## src/rtl/poly_crc_pkg.sv

```systemverilog
// Shared types and default constants for the polymorphic CRC engine.
package poly_crc_pkg;
  typedef enum logic [1:0] {IDLE, SHIFT, DONE} poly_crc_state_t;

  localparam logic [31:0] DEF_POLY0 = 32'h07;
  localparam logic [31:0] DEF_POLY1 = 32'h31;
  localparam logic [31:0] DEF_SEED  = 32'h00;
endpackage

```

## src/rtl/poly_crc_if.sv

```systemverilog
// Control, word handshake and status bundle between the APB wrapper and the CRC engine.
interface poly_crc_if #(
  parameter int CRC_W  = 8,
  parameter int DATA_W = 8
);
  logic              clear;
  logic              orient;
  logic              in_valid;
  logic              in_ready;
  logic [DATA_W-1:0] in_data;
  logic              busy;
  logic              done;
  logic              mode;
  logic [CRC_W-1:0]  crc_out;

  modport master (
    output clear, orient, in_valid, in_data,
    input  in_ready, busy, done, mode, crc_out
  );

  modport slave (
    input  clear, orient, in_valid, in_data,
    output in_ready, busy, done, mode, crc_out
  );
endinterface

```

## src/rtl/poly_tap_cell.sv

```systemverilog
// One CRC register bit: XOR with feedback or plain buffer, picked by the latched orientation.
module poly_tap_cell #(
  parameter logic TAP0 = 1'b0,
  parameter logic TAP1 = 1'b0
) (
  input  logic shift_in,
  input  logic fb,
  input  logic orient,
  output logic next
);
  logic tap;

  assign tap  = orient ? TAP1 : TAP0;
  assign next = tap ? (shift_in ^ fb) : shift_in;
endmodule

```

## src/rtl/poly_crc_engine.sv

```systemverilog
// Bit-serial CRC engine: word in via valid/ready, one bit per cycle MSB first,
// two generator polynomials sharing one row of polymorphic tap cells.
module poly_crc_engine
  import poly_crc_pkg::*;
#(
  parameter int          CRC_W  = 8,
  parameter int          DATA_W = 8,
  parameter logic [31:0] POLY0  = DEF_POLY0,
  parameter logic [31:0] POLY1  = DEF_POLY1,
  parameter logic [31:0] SEED   = DEF_SEED
) (
  input logic      CLK,
  input logic      nRST,
  poly_crc_if.slave bus
);
  localparam int CNT_W = (DATA_W > 1) ? $clog2(DATA_W) : 1;
  localparam logic [CRC_W-1:0] P0    = POLY0[CRC_W-1:0];
  localparam logic [CRC_W-1:0] P1    = POLY1[CRC_W-1:0];
  localparam logic [CRC_W-1:0] SEED_W = SEED[CRC_W-1:0];

  poly_crc_state_t   state, state_nxt;
  logic [CRC_W-1:0]  crc, crc_next, shift_src;
  logic [DATA_W-1:0] sreg;
  logic [CNT_W-1:0]  cnt;
  logic              mode;
  logic              fb, accept, in_ready;

  // Bit 0 has no lower neighbour, so it shifts in zero.
  assign shift_src = {crc[CRC_W-2:0], 1'b0};
  assign fb        = crc[CRC_W-1] ^ sreg[DATA_W-1];

  for (genvar i = 0; i < CRC_W; i++) begin : g_tap
    poly_tap_cell #(.TAP0(P0[i]), .TAP1(P1[i])) u_tap (
      .shift_in (shift_src[i]),
      .fb       (fb),
      .orient   (mode),
      .next     (crc_next[i])
    );
  end

  assign in_ready = (state == IDLE) && !bus.clear;
  assign accept   = in_ready && bus.in_valid;

  always_ff @(posedge CLK or negedge nRST) begin
    if (!nRST) state <= IDLE;
    else       state <= state_nxt;
  end

  always_comb begin
    state_nxt = state;
    if (bus.clear) state_nxt = IDLE;
    else begin
      case (state)
        IDLE:    if (accept) state_nxt = SHIFT;
        SHIFT:   if (cnt == '0) state_nxt = DONE;
        DONE:    state_nxt = IDLE;
        default: state_nxt = IDLE;
      endcase
    end
  end

  // clear outranks everything: a word in flight is simply dropped.
  always_ff @(posedge CLK or negedge nRST) begin
    if (!nRST) begin
      crc  <= SEED_W;
      mode <= 1'b0;
      cnt  <= '0;
      sreg <= '0;
    end else if (bus.clear) begin
      crc  <= SEED_W;
      mode <= bus.orient;
      cnt  <= '0;
      sreg <= '0;
    end else if (state == IDLE) begin
      if (accept) begin
        sreg <= bus.in_data;
        cnt  <= CNT_W'(DATA_W - 1);
      end
    end else if (state == SHIFT) begin
      crc  <= crc_next;
      sreg <= {sreg[DATA_W-2:0], 1'b0};
      cnt  <= cnt - 1'b1;
    end
  end

  assign bus.in_ready = in_ready;
  assign bus.busy     = (state != IDLE);
  assign bus.done     = (state == DONE) && !bus.clear;
  assign bus.mode     = mode;
  assign bus.crc_out  = crc;
endmodule

```

## src/flat_wrapper.sv

```systemverilog
// flat-port wrapper written by rule: the top's interface ports become plain ports
module poly_crc_engine_flat import poly_crc_pkg::*;
#(
  parameter int          CRC_W  = 8,
  parameter int          DATA_W = 8,
  parameter logic [31:0] POLY0  = DEF_POLY0,
  parameter logic [31:0] POLY1  = DEF_POLY1,
  parameter logic [31:0] SEED   = DEF_SEED
)
  (CLK, nRST, bus_clear, bus_orient, bus_in_valid, bus_in_data, bus_in_ready, bus_busy, bus_done, bus_mode, bus_crc_out);
  poly_crc_if #(.CRC_W(CRC_W), .DATA_W(DATA_W)) bus_i ();
  input logic CLK;
  input logic nRST;
  input wire logic [$bits(bus_i.clear)-1:0] bus_clear;
  input wire logic [$bits(bus_i.orient)-1:0] bus_orient;
  input wire logic [$bits(bus_i.in_valid)-1:0] bus_in_valid;
  input wire logic [$bits(bus_i.in_data)-1:0] bus_in_data;
  output wire logic [$bits(bus_i.in_ready)-1:0] bus_in_ready;
  output wire logic [$bits(bus_i.busy)-1:0] bus_busy;
  output wire logic [$bits(bus_i.done)-1:0] bus_done;
  output wire logic [$bits(bus_i.mode)-1:0] bus_mode;
  output wire logic [$bits(bus_i.crc_out)-1:0] bus_crc_out;
  assign bus_i.clear = bus_clear;
  assign bus_i.orient = bus_orient;
  assign bus_i.in_valid = bus_in_valid;
  assign bus_i.in_data = bus_in_data;
  assign bus_in_ready = bus_i.in_ready;
  assign bus_busy = bus_i.busy;
  assign bus_done = bus_i.done;
  assign bus_mode = bus_i.mode;
  assign bus_crc_out = bus_i.crc_out;
  poly_crc_engine #(.CRC_W(CRC_W), .DATA_W(DATA_W), .POLY0(POLY0), .POLY1(POLY1), .SEED(SEED)) u_core (.CLK(CLK), .nRST(nRST), .bus(bus_i));
endmodule
```

## config.mk

```make
export PLATFORM = ihp-sg13g2
export DESIGN_NAME = poly_crc_engine_flat
export DESIGN_NICKNAME = d
export VERILOG_FILES = /design/src/rtl/poly_crc_pkg.sv /design/src/rtl/poly_crc_if.sv /design/src/rtl/poly_tap_cell.sv /design/src/rtl/poly_crc_engine.sv /design/src/flat_wrapper.sv
export SDC_FILE = /design/constraint.sdc
export NUM_CORES = 1
export LEC_CHECK = 0
export BUFFER_PORTS_ARGS = -buffer_cell sg13g2_buf_1
export CAP_MARGIN = 30
export CORE_MARGIN = 20
export CORE_UTILIZATION = 49
export DETAILED_ROUTE_END_ITERATION = 10
export PLACE_DENSITY = 0.76
export SLEW_MARGIN = 20
export SYNTH_ARGS = -nofsm -noshare
export SYNTH_HDL_FRONTEND = slang
export SYNTH_HIERARCHICAL = 1
export SYNTH_SLANG_ARGS = --single-unit
```

## constraint.sdc

```tcl
create_clock -name CLK -period 0.9 [get_ports CLK]
set_clock_uncertainty 0.15 [all_clocks]
set_input_delay 0.135 -clock CLK [delete_from_list [all_inputs] [get_ports CLK]]
set_output_delay 0.135 -clock CLK [all_outputs]
set_load 0.1 [all_outputs]
```

==> flow_metrics.env, run 1 <==
export IMPL_outcome="finished with violations"
export IMPL_violations="negative setup slack"
export IMPL_insertedDiodeCount=0
export IMPL_wl_per_cell_microns=24.1
export IMPL_post_route_min_period_ns=1.08
export IMPL_rsz0062_at_grt="yes"
export IMPL_core_area_sq_um=4010
export IMPL_portBuffers=24
export IMPL_grt_pass1_vias=1084
export IMPL_synthTopCellsByArea="dfrbpq_1, nor3_1, a21oi_1"
export IMPL_dp_hpwl_microns=3260
export IMPL_syn_num_nets=138
export IMPL_track_usage_pct=5.74
export IMPL_start_kind="flop"
export IMPL_grt_pass1_wl_microns=7070
export IMPL_io_pins=25
export IMPL_critical_path_class="reg2reg"
export IMPL_switchingPower_mw=0.548
export IMPL_syn_avg_cell_area_sq_um=17.3
export IMPL_cpMaxStageDelayCell="dfrbpq_2"
export IMPL_p_leak_nw=91.5
export IMPL_cts_buffers=5
export IMPL_setup_violations_final=23
export IMPL_total_power_mw=2.35
export IMPL_multiInputGateArea_sq_um=998
export IMPL_path_cells="buf_2 > buf_1 > nor2b_2 > buf_8 > nand2_1 > a21oi_1"
export IMPL_die_x_microns=106
export IMPL_clkSlewWorstSetupHoldPaths_ns=0.08
export IMPL_clk_latency_ns=0.21
export IMPL_drv_fanout=0
export IMPL_p_seq_share_pct=61.8
export IMPL_fin_crit_sh_pct=120
export IMPL_critPathMaxStageDelay_ns=0.23
export IMPL_required_ns=0.81
export IMPL_drv_cap=0
export IMPL_drc=0
export IMPL_clock_path_buffers=2
export IMPL_worst_slack_ns=-0.183
export IMPL_startpoint="u_core/state[0]"
export IMPL_power_density_nw_per_um2=783
export IMPL_routed_via_density=5.96
export IMPL_antenna_found_initial=0
export IMPL_slew_viol_final=0
export IMPL_cp_end_kind="flop"
export IMPL_nFillCells=168
export IMPL_ys_seq_area_share_pct=49.8
export IMPL_synth_top_area_cell="dfrbpq_1"
export IMPL_grt_max_degree=9
export IMPL_setup_tns_ns=-2.63
export IMPL_power_frac_clock_pct=14.9
export IMPL_place_ws_ns=-0.0469
export IMPL_synth_top_cell_area_share_pct=49.8
export IMPL_maxSlewHeadroom_pct=92.6
export IMPL_power_share_switching_pct=23.3
export IMPL_layout_cells_non_filler=181
export IMPL_max_freq_mhz=923
export IMPL_drtIter0Drc=103
export IMPL_drive_above_1_share_pct=39.2
export IMPL_routed_wl_microns=4360
export IMPL_cts_htree_levels=2
export IMPL_cts_tree="done"
export IMPL_r2r_start="u_core/state[0]"
export IMPL_critPathCapture="u_core/bus.crc_out[0]"
export IMPL_synthesis_area_sq_um=2160
export IMPL_rows=16
export IMPL_cp_max_fo=8
export IMPL_ant_nets=0
export IMPL_ys_ff_latch=22
export IMPL_regToRegEndpoint="u_core/bus.crc_out[0]"
export IMPL_finalHoldViolCount=0
export IMPL_fp_dieH_microns=106
export IMPL_syn2layout_area_growth_pct=38.8
export IMPL_p_comb_share_pct=23.3
export IMPL_yosys_warnings=12
export IMPL_start_util_pct=54.0
export IMPL_peakVddDrop_mv=6.25
export IMPL_hp_class="in2reg"
export IMPL_nNetsFinal=193
export IMPL_clkSinkCount=22
export IMPL_layout_commonest_cell="buf_1"
export IMPL_dieArea_sq_um=11300
export IMPL_taps=0
export IMPL_rrSetupSlack_ns=-0.18
export IMPL_place_congestion=0.482
export IMPL_dp_cells=165
export IMPL_root_buffer="buf_2"
export IMPL_worstMarginPinSlew_ns=0.185
export IMPL_power_internal_mw=1.80
export IMPL_register_area_sq_um=1090
export IMPL_final_cell_mix="buf_1, buf_8, a21oi_1, nand2_1, buf_2"
export IMPL_worstPathArrival_ns=1.00
export IMPL_synth_cell_types=27
export IMPL_reg2reg_depth=6
export IMPL_first_pass_iters=4
export IMPL_vias=1078
export IMPL_grt_remaining_overflow=0
export IMPL_synth_cells=125
synthesized netlist by cell type, drive strengths merged:
master and number:
nand4 1, a21oi 17, and2 1, nor3 18, buf 11, inv 4, or2 2, a221oi 2
mux2 10, nand2 20, tielo 1, dfrbpq 22, nor2 3, nor2b 2, xnor2 4, o21ai 1
nand2b 3, xor2 2, nor4 1
stage by stage:
step	util (%)	instance area, sq um	hold slack, ns
4_1_cts	73.8	2960	0.0110
3_5_place_dp	67.8	2710	0.141
3_3_place_gp	67.8	2710	0.127
5_1_grt	75.0	3000	0.0103
2_1_floorplan	-	2260	0.0820
6_report	75.0	3000	0.00239
power by group through the flow:
stage	sequential (mW)	clock, mW	combinational, mW
after floorplan	1.52	0	0.289
after global placement	1.47	0	0.480
after detailed placement	1.47	0	0.490
after CTS	1.45	0.354	0.532
after global routing	1.46	0.397	0.585
final	1.45	0.351	0.548
routing by layer:
layer / vias to the layer above / wire length (microns) / global-route usage [%]
Metal1: 549 / - / -
Metal2: 506 / 2550 / 16.2
Metal3: 23 / 1700 / 7.87
Metal4: 0 / 107 / 0
Metal5: - / 0 / 0
state kept, by name (all words and copies together), names as in the netlist:
name and flops:
u_core/cnt 3, u_core/state 2, u_core/bus.mode 1, u_core/sreg 8
u_core/bus.crc_out 8
cell type report:
type | count | area share (%)
timing repair buffer | 59 | 26.7
multi-input combinational | 87 | 33.2
clock inverter | 2 | 0.363
tie | 1 | 0.242
clock buffer | 6 | 1.75
inverter | 4 | 1.33
sequential | 22 | 36.4
worst min-delay path by stage:
stage	depth (start not counted)	slack, ns	to	startpoint
2_1_floorplan	0	0.08	u_core/bus.crc_out[0]	nRST
3_3_place_gp	1	0.13	u_core/state[1]	u_core/cnt[2]
3_5_place_dp	1	0.14	u_core/state[1]	u_core/cnt[2]
4_1_cts	3	0.01	u_core/sreg[0]	bus_in_valid
5_1_grt	3	0.01	u_core/sreg[0]	bus_in_valid
6_report	3	0.002	u_core/sreg[0]	bus_in_valid
what timing repair did:
| action | 4_1_cts | 5_1_grt |
|---|---|---|
| cloned | 0 | 0 |
| setup buffers | 4 | 4 |
| hold buffers | 2 | 0 |
| hold endpoints to repair | 2 | 0 |
| endpoints found under the setup margin | 22 | 25 |
| pin swaps | 6 | 3 |
| resized for setup | 12 | 8 |
critical path: cells and delay by family (launching register included):
family | cells | cell delay (ns)
flops | 1 | 0.23
compound gates | 1 | 0.09
simple gates | 2 | 0.19
buf+inv | 3 | 0.28
logic make-up (layout without fill, tap and decap cells):
group           count (synthesis)  after routing  synth area share (%)
simple gates                   51             51                  20.8
xor+xnor                        6              6                  4.03
mux                            10             10                  8.98
buf+inv                        15             71                  7.13
compound gates                 20             20                  8.89
other cells                     1              1                 0.336
flops                          22             22                  49.8
(Power assumes the default switching activity.)
==> run 2, diff against run 1 <==
==> constraint.sdc (replaced) <==
create_clock -name CLK -period 0.9 [get_ports CLK]
set_clock_uncertainty 0.15 [all_clocks]
set_input_delay 0.27 -clock CLK [delete_from_list [all_inputs] [get_ports CLK]]
set_output_delay 0.27 -clock CLK [all_outputs]
set_load 0.1 [all_outputs]
==> run 2 against run 1 <==
The flow still finishes with violations (negative setup slack). Register-to-register slack lost 0.098 ns. Global-route usage grew 1.4 points. Die area is the same. Utilization grew 9.8 points. Sequential share of layout area shrank 4.0 points. Cell area grew 13%. Critical path depth shrank 1. Power grew 6.3%. Setup slack lost 0.098 ns. Sequential power is essentially flat. Highest routed layer is now Metal5. Non-clock buffer count grew 15.
==> flow_metrics.env, run 2 (synthesis results as in run 1) <==
export IMPL_critical_path_class="reg2out"
export IMPL_taps=0
export IMPL_path_cells="buf_8 > inv_8 > nand2_2 > nor2_2 > buf_8"
export IMPL_worstMarginPinSlew_ns=0.184
export IMPL_antenna_found_initial=0
export IMPL_worst_slack_ns=-0.281
export IMPL_start_kind="flop"
export IMPL_cp_max_fo=3
export IMPL_cts_htree_levels=2
export IMPL_nFillCells=122
export IMPL_cts_tree="done"
export IMPL_postLayoutCoreUtil_pct=84.7
export IMPL_setup_violations_final=33
export IMPL_drc=0
export IMPL_required_ns=0.48
export IMPL_post_route_min_period_ns=1.18
export IMPL_routed_wl_microns=5480
export IMPL_power_frac_clock_pct=14.6
export IMPL_outcome="finished with violations"
export IMPL_first_pass_iters=9
export IMPL_clk_latency_ns=0.21
export IMPL_syn2layout_area_growth_pct=57.0
export IMPL_drtIter0Drc=144
export IMPL_routed_via_density=6.23
export IMPL_path_buf_inv=3
export IMPL_switchingPower_mw=0.615
export IMPL_power_internal_mw=1.88
export IMPL_core_area_sq_um=4010
export IMPL_drv_fanout=0
export IMPL_insertedDiodeCount=0
export IMPL_portBuffers=24
export IMPL_total_power_mw=2.50
export IMPL_drv_cap=0
export IMPL_track_usage_pct=7.12
export IMPL_finalInstanceArea_sq_um=3390
export IMPL_cts_buffers=5
export IMPL_crit_family="buffers and inverters"
export IMPL_grt_pass1_wl_microns=8500
export IMPL_io_pins=25
export IMPL_critPathMaxStageDelay_ns=0.21
export IMPL_dpl_cell_area_sq_um=2800
export IMPL_rsz0062_at_grt="yes"
export IMPL_maxSlewHeadroom_pct=92.7
export IMPL_cpMaxStageDelayCell="dfrbpq_2"
export IMPL_drive_above_1_share_pct=44.4
export IMPL_power_density_nw_per_um2=736
export IMPL_finalHoldViolCount=0
export IMPL_violations="negative setup slack"
export IMPL_peakVddDrop_mv=6.65
export IMPL_ant_nets=0
export IMPL_root_buffer="buf_2"
export IMPL_grt_remaining_overflow=0
export IMPL_layout_commonest_cell="buf_1"
export IMPL_clock_path_buffers=2
export IMPL_wl_per_cell_microns=28.0
export IMPL_fin_hold_ws_ns=0.114
export IMPL_cp_end_kind="primary output"
export IMPL_rows=16
export IMPL_die_x_microns=106
export IMPL_dieArea_sq_um=11300
export IMPL_nNetsFinal=208
export IMPL_start_util_pct=54.0
export IMPL_final_cell_mix="buf_1, buf_8, nand2_1, dfrbpq_2, dfrbpq_1"
export IMPL_p_leak_nw=80.1
export IMPL_worstPathArrival_ns=0.76
export IMPL_multiInputGateArea_sq_um=1070
export IMPL_vias=1222
export IMPL_fin_crit_sh_pct=131
export IMPL_max_freq_mhz=846
export IMPL_clkSlewWorstSetupHoldPaths_ns=0.08
export IMPL_p_comb_share_pct=27.3
export IMPL_register_area_sq_um=1100
export IMPL_clkSinkCount=22
export IMPL_fp_dieH_microns=106
export IMPL_p_seq_share_pct=58.1
export IMPL_grt_max_degree=9
export IMPL_grt_pass1_vias=1216
export IMPL_hp_class="in2reg"
export IMPL_power_share_switching_pct=24.6
export IMPL_dp_hpwl_microns=3450
export IMPL_cpMostUsedCell="buf_8"
export IMPL_place_congestion=0.498
export IMPL_slew_viol_final=0
==> run 2: power groups by stage <==
stage               logic, mW  registers [mW]  clock network, mW
floorplan               0.301            1.52                  0
global placement        0.500            1.47                  0
detailed placement      0.519            1.48                  0
CTS                     0.648            1.45              0.356
global route            0.717            1.45              0.402
finish                  0.683            1.45              0.364
==> run 2: cell type report <==
cell class	count	area share (%)
inverter	4	1.07
sequential	22	32.3
clock buffer	6	1.55
tie	1	0.214
timing repair buffer	74	32.9
clock inverter	2	0.321
multi-input combinational	87	31.6
==> run 2: path summary, 6_finish.rpt <==
check | from | end | slack [ns] | cells after the start
max reg2reg | u_core/state[0] | u_core/sreg[6] | -0.28 | 7
max in group asynchronous | nRST | u_core/bus.crc_out[4] | 0.24 | 2
min in group asynchronous | nRST | u_core/bus.crc_out[6] | 0.21 | 1
min | bus_orient | u_core/bus.mode | 0.11 | 2
min reg2reg | u_core/sreg[5] | u_core/sreg[5] | 0.15 | 2
max | u_core/state[0] | bus_in_ready | -0.28 | 5
==> run 2: worst reg2reg max path, stage delays in order, from the launching register on <==
cell,delay (ns)
dfrbpq_2,0.21
buf_8,0.08
buf_1,0.12
buf_16,0.10
or2_2,0.11
buf_8,0.10
a21oi_2,0.06
nor3_1,0.10
==> run 2: metal layers <==
layer	vias to the layer above	GRT usage [%]	wire length [microns]
Metal2	565	20.6	3030
Metal5	-	0	4
Metal3	75	9.37	1990
Metal1	580	-	-
Metal4	2	0	459
==> run 2: per-stage QoR <==
step | setup WS, ns | std cells | TNS (ns)
finish | -0.281 | 196 | -5.78
global route | -0.327 | 196 | -7.17
floorplan | -0.566 | 125 | -2.32
CTS | -0.285 | 194 | -5.19
detailed placement | -0.179 | 170 | -2.77
global placement | -0.170 | 170 | -2.25
==> run 2: repair_timing <==
| item | CTS | global route |
|---|---|---|
| resized for setup | 40 | 9 |
| setup buffers | 16 | 4 |
| endpoints found under the setup margin | 32 | 33 |
| pin swaps | 7 | 4 |
| hold buffers | 0 | 0 |
